### src/rtl/object_stats_reader.sv
// Walks labels 1..n_max, waits out the statistics read latency, snapshots the ten
// per-object values and streams them one word per valid/ready handshake.
module object_stats_reader #(
  parameter int LBL_WIDTH    = 8,
  parameter int LOC_SIZE     = 16,
  parameter int READ_LATENCY = 2,
  parameter int SKIP_EMPTY   = 1
) (
  input  logic                 clk,
  input  logic                 reset,
  input  logic                 start,
  input  logic [LBL_WIDTH-1:0] num_labels,
  output logic [LBL_WIDTH-1:0] obj_id,
  input  logic [LOC_SIZE-1:0]  obj_area,
  input  logic [LOC_SIZE-1:0]  obj_x,
  input  logic [LOC_SIZE-1:0]  obj_y,
  input  logic [LOC_SIZE-1:0]  obj_m02,
  input  logic [LOC_SIZE-1:0]  obj_m11,
  input  logic [LOC_SIZE-1:0]  obj_m20,
  input  logic [LOC_SIZE-1:0]  obj_m30,
  input  logic [LOC_SIZE-1:0]  obj_m21,
  input  logic [LOC_SIZE-1:0]  obj_m12,
  input  logic [LOC_SIZE-1:0]  obj_m03,
  output logic                 out_valid,
  input  logic                 out_ready,
  output logic [LOC_SIZE-1:0]  out_data,
  output logic [LBL_WIDTH-1:0] out_label,
  output logic [3:0]           out_index,
  output logic                 out_last,
  output logic                 busy,
  output logic                 done
);

  typedef enum logic [2:0] {IDLE, WAIT, CAPTURE, SEND, FINISH} state_t;

  localparam logic [3:0]           LAT = 4'(READ_LATENCY);
  localparam logic [LBL_WIDTH-1:0] ONE = LBL_WIDTH'(1);

  state_t               state, state_next;
  logic [LBL_WIDTH-1:0] n_max, id_reg, label_reg;
  logic [3:0]           wait_cnt, index_reg;
  logic                 valid_reg, busy_reg;
  logic [LOC_SIZE-1:0]  shadow  [10];
  logic [LOC_SIZE-1:0]  stat_in [10];
  logic                 accept_start, do_capture, advance, rec_done;
  logic                 last_label, skip_rec;

  assign stat_in[0] = obj_area;
  assign stat_in[1] = obj_x;
  assign stat_in[2] = obj_y;
  assign stat_in[3] = obj_m02;
  assign stat_in[4] = obj_m11;
  assign stat_in[5] = obj_m20;
  assign stat_in[6] = obj_m30;
  assign stat_in[7] = obj_m21;
  assign stat_in[8] = obj_m12;
  assign stat_in[9] = obj_m03;

  // Equality against n_max means a full-range scan ends at the top label without wrapping.
  assign last_label = (id_reg == n_max);
  assign skip_rec   = (SKIP_EMPTY != 0) && (obj_area == '0);

  always_ff @(posedge clk) begin
    if (reset) state <= IDLE;
    else       state <= state_next;
  end

  always_comb begin
    state_next   = state;
    accept_start = 1'b0;
    do_capture   = 1'b0;
    advance      = 1'b0;
    rec_done     = 1'b0;
    case (state)
      IDLE: begin
        if (start) begin
          accept_start = 1'b1;
          state_next   = (num_labels == '0) ? FINISH : WAIT;
        end
      end
      WAIT: begin
        if (wait_cnt <= 4'd1) state_next = CAPTURE;
      end
      CAPTURE: begin
        do_capture = 1'b1;
        if (skip_rec) rec_done   = 1'b1;
        else          state_next = SEND;
      end
      SEND: begin
        if (out_ready) begin
          if (index_reg == 4'd9) rec_done = 1'b1;
          else                   advance  = 1'b1;
        end
      end
      FINISH:  state_next = IDLE;
      default: state_next = IDLE;
    endcase
    if (rec_done) state_next = last_label ? FINISH : WAIT;
  end

  always_ff @(posedge clk) begin
    if (reset) begin
      n_max     <= '0;
      id_reg    <= '0;
      label_reg <= '0;
      wait_cnt  <= '0;
      index_reg <= '0;
      valid_reg <= 1'b0;
      busy_reg  <= 1'b0;
      for (int i = 0; i < 10; i++) shadow[i] <= '0;
    end else begin
      if (accept_start) begin
        n_max <= num_labels;
        if (num_labels != '0) begin
          id_reg   <= ONE;
          busy_reg <= 1'b1;
          wait_cnt <= LAT;
        end
      end
      if (state == WAIT) wait_cnt <= wait_cnt - 4'd1;
      // Snapshot so the stream no longer depends on obj_id or the live inputs.
      if (do_capture) begin
        for (int i = 0; i < 10; i++) shadow[i] <= stat_in[i];
        label_reg <= id_reg;
        index_reg <= '0;
      end
      if (advance) index_reg <= index_reg + 4'd1;
      if (rec_done && !last_label) begin
        id_reg   <= id_reg + ONE;
        wait_cnt <= LAT;
      end
      valid_reg <= (state_next == SEND);
      if (state == FINISH) busy_reg <= 1'b0;
    end
  end

  assign obj_id    = id_reg;
  assign out_valid = valid_reg;
  assign out_data  = valid_reg ? shadow[index_reg] : '0;
  assign out_label = label_reg;
  assign out_index = index_reg;
  assign out_last  = valid_reg && (index_reg == 4'd9);
  assign busy      = busy_reg;
  assign done      = (state == FINISH);

endmodule

### config.mk
export PLATFORM = asap7
export DESIGN_NAME = object_stats_reader
export DESIGN_NICKNAME = d
export VERILOG_FILES = /design/src/rtl/object_stats_reader.sv
export SDC_FILE = /design/constraint.sdc
export NUM_CORES = 1
export LEC_CHECK = 0
export BUFFER_PORTS_ARGS = -buffer_cell BUFx2_ASAP7_75t_R
export CELL_PAD_IN_SITES_DETAIL_PLACEMENT = 0
export CELL_PAD_IN_SITES_GLOBAL_PLACEMENT = 1
export CORE_ASPECT_RATIO = 1.2
export CORE_UTILIZATION = 47
export CORNER = TC
export DETAILED_ROUTE_END_ITERATION = 10
export PLACE_DENSITY_LB_ADDON = 0.1
export SYNTH_ARGS = -nofsm -noshare
export SYNTH_HDL_FRONTEND = slang
export SYNTH_SLANG_ARGS = --single-unit
### constraint.sdc
# times in ps, capacitances in fF
create_clock -name clk -period 736 [get_ports clk]
set_input_delay 0 -clock clk [delete_from_list [all_inputs] [get_ports clk]]
set_output_delay 0 -clock clk [all_outputs]
set_load 10 [all_outputs]
==> qor.yml, run 1 <==
period_needed_ps: 533
internal_power_mw: 0.765
crit_arrival_ps: 533
worstPathMaxFanout: 77
start_util_pct: 47.7
r2r_end: "shadow[2][2]"
synthSimpleGateAreaFrac_pct: 23.1
netlist_instances: 1122
synthesis.area_sq_um: 143
combPwrFrac_pct: 33.8
nNetsFinal: 2065
async_flop_share_pct: 0
routedWlPerCell_microns: 2.06
p_leak_nw: 206
viasPerCell: 6.81
yosys_most_used_dff: "DFFHQNx1"
yosysWarnings: 7
largest_reg_flops: 160
tightest_slew_ps: 262
swShare_pct: 29.3
clockBufferDepth: 3
synth_comb_area_leader: "compound AO/OA/AOI/OAI gates"
drc: 0
r2r.worst_path.cells: 6
peakVddDrop_uv: 2380
synth_compound_area_share_pct: 25.9
core-area_sq_um: 300
ant_nets: 0
die_h_microns: 21.1
drt-total-wl_mm: 4.23
diodes: 0
required_ps: 736
first_global_vias: 11563
synth_cell_types: 31
cts_made_buffers: 26
first_iter_violations: 314
synth_nets: 1294
min_to: "shadow[4][6]"
synthAdderAreaFrac_pct: 0
top_layer: "M5"
num_rows: 70
clk_latency_ps: 98
avgSynthCellArea_sq_um: 0.128
ctsResizeCount: 0
grt_pass1_wl_mm: 5.94
p_per_area_mw_per_mm2: 5210
h-tree-depth: 1
whs_ps: -14.9
reg2reg_setup_slack_ps: 305
synth_xor_area_share_pct: 0.906
hold_depth: 5
cts_root_buf: "BUFx4"
numPlacedInstances: 1376
hold_start: "obj_m11[6]"
fmax_mhz: 1870
io_buffers: 211
pwr-share-seq_pct: 41.7
final_util_pct: 69.2
hp-class: "in -> reg"
yosysSeqAreaShare_pct: 40.9
via_count: 13959
m4_length_microns: 369
cts_sinks: 201
crit_type: "reg -> out"
finalPower_mw: 1.08
cts_tree: "done"
worstReg2RegStart: "state[2]"
grt_max_degree: 103
power.share.clock_pct: 24.5
slew_headroom_pct: 18.2
fin_cells: 2049
fin_crit_sh_pct: 72.5
ys_ff_latch: 201
dr.pass1.iters: 4
grt_setup_unrepaired: "false"
groute.usage.overall_pct: 12.0
drv_slew: 0
gp_congestion: 0.578
wl_m2_mm: 1.52
clkTransAtPathRegs_ps: 15
drive_above_1_share_pct: 62.4
num_io_pins: 212
cap_violations: 0
power_switching_mw: 0.317
die_area_sq_um: 379
hpwl_mm: 2.57
outcome: "finished, violations left"
largest_register: "shadow"
cpMaxStageDelayCell: "DFFHQNx3"
finClkSkew_ps: 7.03
crit_path_end_kind: "output port"
max_stage_delay_ps: 131
failed_checks: "hold timing"
syn2layout_area_growth_pct: 44.9
hold_viol: 70
startpoint_type: "flip-flop"
setup_violations: 0
die_w_microns: 17.9
m3WireLength_mm: 2.15
path_cells: "BUFx6f, OA211x2, OR3x1, AO32x1, AND2x2, BUFx2"
tns_ps: 0
overflow: 0
-- placed cells by master (no fill, tap or decap), types with 4 or more instances in the layout --
| cell | n |
|---|---|
| BUFx4f | 7 |
| OR4x1 | 11 |
| AOI211x1 | 7 |
| OA21x2 | 10 |
| XOR2x2 | 7 |
| INVx1 | 113 |
| AND3x1 | 7 |
| BUFx8 | 24 |
| NOR2x1 | 27 |
| OA211x2 | 252 |
| AOI21x1 | 4 |
| AND2x2 | 21 |
| OAI21x1 | 6 |
| OR3x1 | 130 |
| BUFx3 | 7 |
| AO21x1 | 21 |
| BUFx2 | 849 |
| DFFHQNx1 | 199 |
| AO32x1 | 16 |
| AND4x1 | 7 |
| NAND2x1 | 160 |
-- critical path, delay by kind of cell, from the launching register on --
kind | cells | cell delay (ps)
flops | 1 | 131
buf+inv | 2 | 110
compound gates | 2 | 94
simple gates | 2 | 53
-- synth_stat cells, types with 10 or more instances --
cell type | instances | area (sq um)
OA21x2 | 10 | 1.02
AND2x2 | 21 | 1.84
OA211x2 | 252 | 29.4
INVx1 | 114 | 4.99
AO21x1 | 21 | 1.84
DFFHQNx1 | 201 | 58.6
NAND2x1 | 160 | 14.0
NOR2x1 | 27 | 2.36
OR3x1 | 130 | 11.4
AO32x1 | 16 | 1.87
BUFx2 | 96 | 7.00
OR4x1 | 11 | 1.12
-- layer usage --
| layer | track usage, % | up-vias |
|---|---|---|
| M7 | 0 | - |
| M6 | 0 | 0 |
| M5 | 3.81 | 0 |
| M4 | 2.42 | 169 |
| M3 | 24.8 | 872 |
| M2 | 27.4 | 7412 |
| M1 | - | 5506 |
-- layout make-up --
cell class                      count  area [sq um]
Fill cell                        1636          92.5
Timing Repair Buffer              850          62.3
Sequential cell                   201          58.7
Clock inverter                      1         0.102
Clock buffer                       43          5.98
Inverter                          114          5.02
Multi-Input combinational cell    700          71.4
Tap cell                          140          4.08
-- how the worst max path moves through the flow --
stage | end | slack (ps) | cells after the start | from
finish | out_data[12] | 203 | 6 | flip-flop
detailed placement | out_data[15] | 329 | 7 | flip-flop
CTS | out_data[15] | 225 | 7 | flip-flop
floorplan | obj_id[4] | 439 | 6 | out_index[2]
global placement | out_data[4] | 331 | 7 | flip-flop
global route | out_data[15] | 192 | 7 | flip-flop
-- power groups by stage --
stage / clock network [mW] / registers, mW / logic [mW]
finish: 0.265 / 0.451 / 0.365
CTS: 0.266 / 0.451 / 0.311
detailed placement: 0 / 0.461 / 0.268
global placement: 0 / 0.462 / 0.268
floorplan: 0 / 0.454 / 0.232
global route: 0.276 / 0.453 / 0.380
-- what timing repair did --
action	4_1_cts	5_1_grt
endpoints found under the hold margin	188	169
hold buffers	287	342
setup buffers	0	0
-- per-stage QoR --
| stage | setup slack (ps) | cell area (sq um) |
|---|---|---|
| after floorplan | 439 | 143 |
| after detailed placement | 329 | 156 |
| after CTS | 225 | 183 |
| after global routing | 192 | 208 |
| after global placement | 331 | 156 |
| final | 203 | 208 |
-- logic make-up (layout without fill, tap and decap cells) --
logic type / Yosys count / count (layout)
and+or+nand+nor: 372 / 372
AOI/OAI and AO/OA: 320 / 320
buffers and inverters: 221 / 1008
DFF: 201 / 201
xor gates and xnor gates: 8 / 8
No activity file was read; power rests on OpenSTA's default activity.
==> run 2: changes to the inputs <==
--- a/config.mk
+++ b/config.mk
@@ -9,7 +9,7 @@
 export CELL_PAD_IN_SITES_DETAIL_PLACEMENT = 0
 export CELL_PAD_IN_SITES_GLOBAL_PLACEMENT = 1
 export CORE_ASPECT_RATIO = 1.2
-export CORE_UTILIZATION = 47
+export CORE_UTILIZATION = 40
 export CORNER = TC
 export DETAILED_ROUTE_END_ITERATION = 10
 export PLACE_DENSITY_LB_ADDON = 0.1
==> constraint.sdc (replaced) <==
# times in ps, capacitances in fF
create_clock -name clk -period 453 [get_ports clk]
set_input_delay 0 -clock clk [delete_from_list [all_inputs] [get_ports clk]]
set_output_delay 0 -clock clk [all_outputs]
set_load 10 [all_outputs]
==> run 2 against run 1 <==
The flow still finishes with violations (hold timing). Clock skew is 0.70 ps higher. Final cell count is 2.0% higher. Count of clock-buffer cells in the layout stayed put.
==> qor.yml, run 2 (synthesized netlist as in run 1, its figures left out) <==
clk_latency_ps: 97  # about the same
period_needed_ps: 444
grt_pass1_wl_mm: 6.23  # +5.0%
die_area_sq_um: 438  # +16%
die_h_microns: 22.7  # +7.6%
die_w_microns: 19.3  # +7.5%
hold_viol: 64  # -8.6%
cts_sinks: 201  # unchanged
via_count: 13923  # -0.26%
p_per_area_mw_per_mm2: 8540  # +64%
fin_crit_sh_pct: 98.0
hold_start: "obj_y[13]"
failed_checks: "hold timing"
start_util_pct: 40.5  # -7.2 points
tns_ps: 0  # unchanged
syn2layout_area_growth_pct: 47.7
cts_tree: "done"
cap_violations: 0  # unchanged
worstReg2RegStart: "state[2]"
worstPathMaxFanout: 63  # -18%
m4_length_microns: 352  # -4.6%
clockBufferDepth: 3  # unchanged
dr.pass1.iters: 4  # unchanged
hpwl_mm: 2.87  # +12%
first_global_vias: 11433  # -1.1%
hp-class: "in -> reg"
viasPerCell: 6.66  # -2.2%
grt_setup_unrepaired: "false"
overflow: 0  # unchanged
largest_register: "shadow"
peakVddDrop_uv: 2450  # +2.9%
drv_slew: 0  # unchanged
m3WireLength_mm: 2.31  # +7.4%
cts_root_buf: "BUFx4"
clkTransAtPathRegs_ps: 16  # about the same
routedWlPerCell_microns: 2.12  # +2.8%
groute.usage.overall_pct: 11.3  # -0.68 points
num_io_pins: 212  # unchanged
drt-total-wl_mm: 4.43  # +4.9%
whs_ps: -13.7  # +1.24 ps
finClkSkew_ps: 7.73  # +0.702 ps
setup_violations: 0  # unchanged
startpoint_type: "flip-flop"
crit_path_end_kind: "output port"
core-area_sq_um: 353  # +18%
largest_reg_flops: 160  # unchanged
crit_arrival_ps: 444  # -89 ps
p_leak_nw: 213  # +3.3%
required_ps: 453  # -283 ps
h-tree-depth: 1  # unchanged
drc: 0  # unchanged
nNetsFinal: 2093  # +1.4%
drive_above_1_share_pct: 63.1  # +0.61 points
cts_made_buffers: 25  # -3.8%
wl_m2_mm: 1.63  # +7.8%
diodes: 0  # unchanged
finalPower_mw: 1.81  # +67%
fmax_mhz: 2250
outcome: "finished, violations left"
ant_nets: 0  # unchanged
grt_max_degree: 88  # -15%
fill_cells: 2013  # +23%
mostFrequentLayoutCells: "BUFx2 (859), OA211x2 (252), DFFHQNx1 (199)"
final_common_cell: "BUFx2"
slew_headroom_pct: 25.3  # +7.1 points
crit_type: "reg -> out"
num_rows: 76  # +8.6%
first_iter_violations: 349  # +11%
io_buffers: 211  # unchanged
gp_congestion: 0.572  # -1.0%
tightest_slew_ps: 239  # -22.7 ps
## run 2: routing by layer
layer | part of all wire, % | GRT usage, % | vias up
M1 | - | - | 5563
M2 | 37 | 25.3 | 7457
M3 | 52 | 24.2 | 750
M4 | 7.9 | 2.80 | 153
M5 | 3.1 | 2.55 | 0
M6 | 0 | 0 | 0
M7 | 0 | 0 | -
## run 2: path summary, 6_finish.rpt
check / to / slack, ps / depth (start not counted)
min: shadow[2][13] / -14 / 5
min reg2reg: busy / 60 / 1
max: out_data[13] / 9 / 6
max reg2reg: shadow[4][7] / 93 / 6
## run 2: final cells by class
| type | count | area (sq um) | area share, % |
|---|---|---|---|
| clock inverters | 1 | 0.0729 | 0.0345 |
| inverters | 114 | 5.03 | 2.38 |
| clock buffers | 43 | 6.66 | 3.15 |
| repair buffers | 879 | 65.2 | 30.8 |
| flip-flops and latches | 201 | 58.7 | 27.7 |
| multi-input cells | 700 | 71.4 | 33.8 |
| well taps | 152 | 4.43 | 2.10 |
## run 2: repair_timing
item                                    in CTS  in global routing
hold endpoints to repair                   188                168
endpoints found under the setup margin       8                 16
gates resized for setup                      0                  2
hold buffers                               292                350
setup buffers                                1                  6
## run 2: power by group
part | switching [mW] | internal [mW]
combinational | 0.273 | 0.330
clock | 0.196 | 0.276
sequential | 0.0545 | 0.677
total | 0.523 | 1.28
## run 2: per-stage QoR
stage	util (%)	instances	setup slack, ps	cell area (sq um)
floorplan	-	1122	156	143
global placement	44.5	1397	105	157
detailed placement	44.5	1397	103	157
CTS	52.5	1734	5.40	185
global route	59.8	2090	6.81	212
finish	59.8	2090	8.93	212
## run 2: worst max-delay path: stages (launching register included)
cell and delay (ps):
DFFHQNx3 91, BUFx10 44, OA211x2 58, OR3x1 29, AO32x1 34, AND2x2 21
BUFx2 36
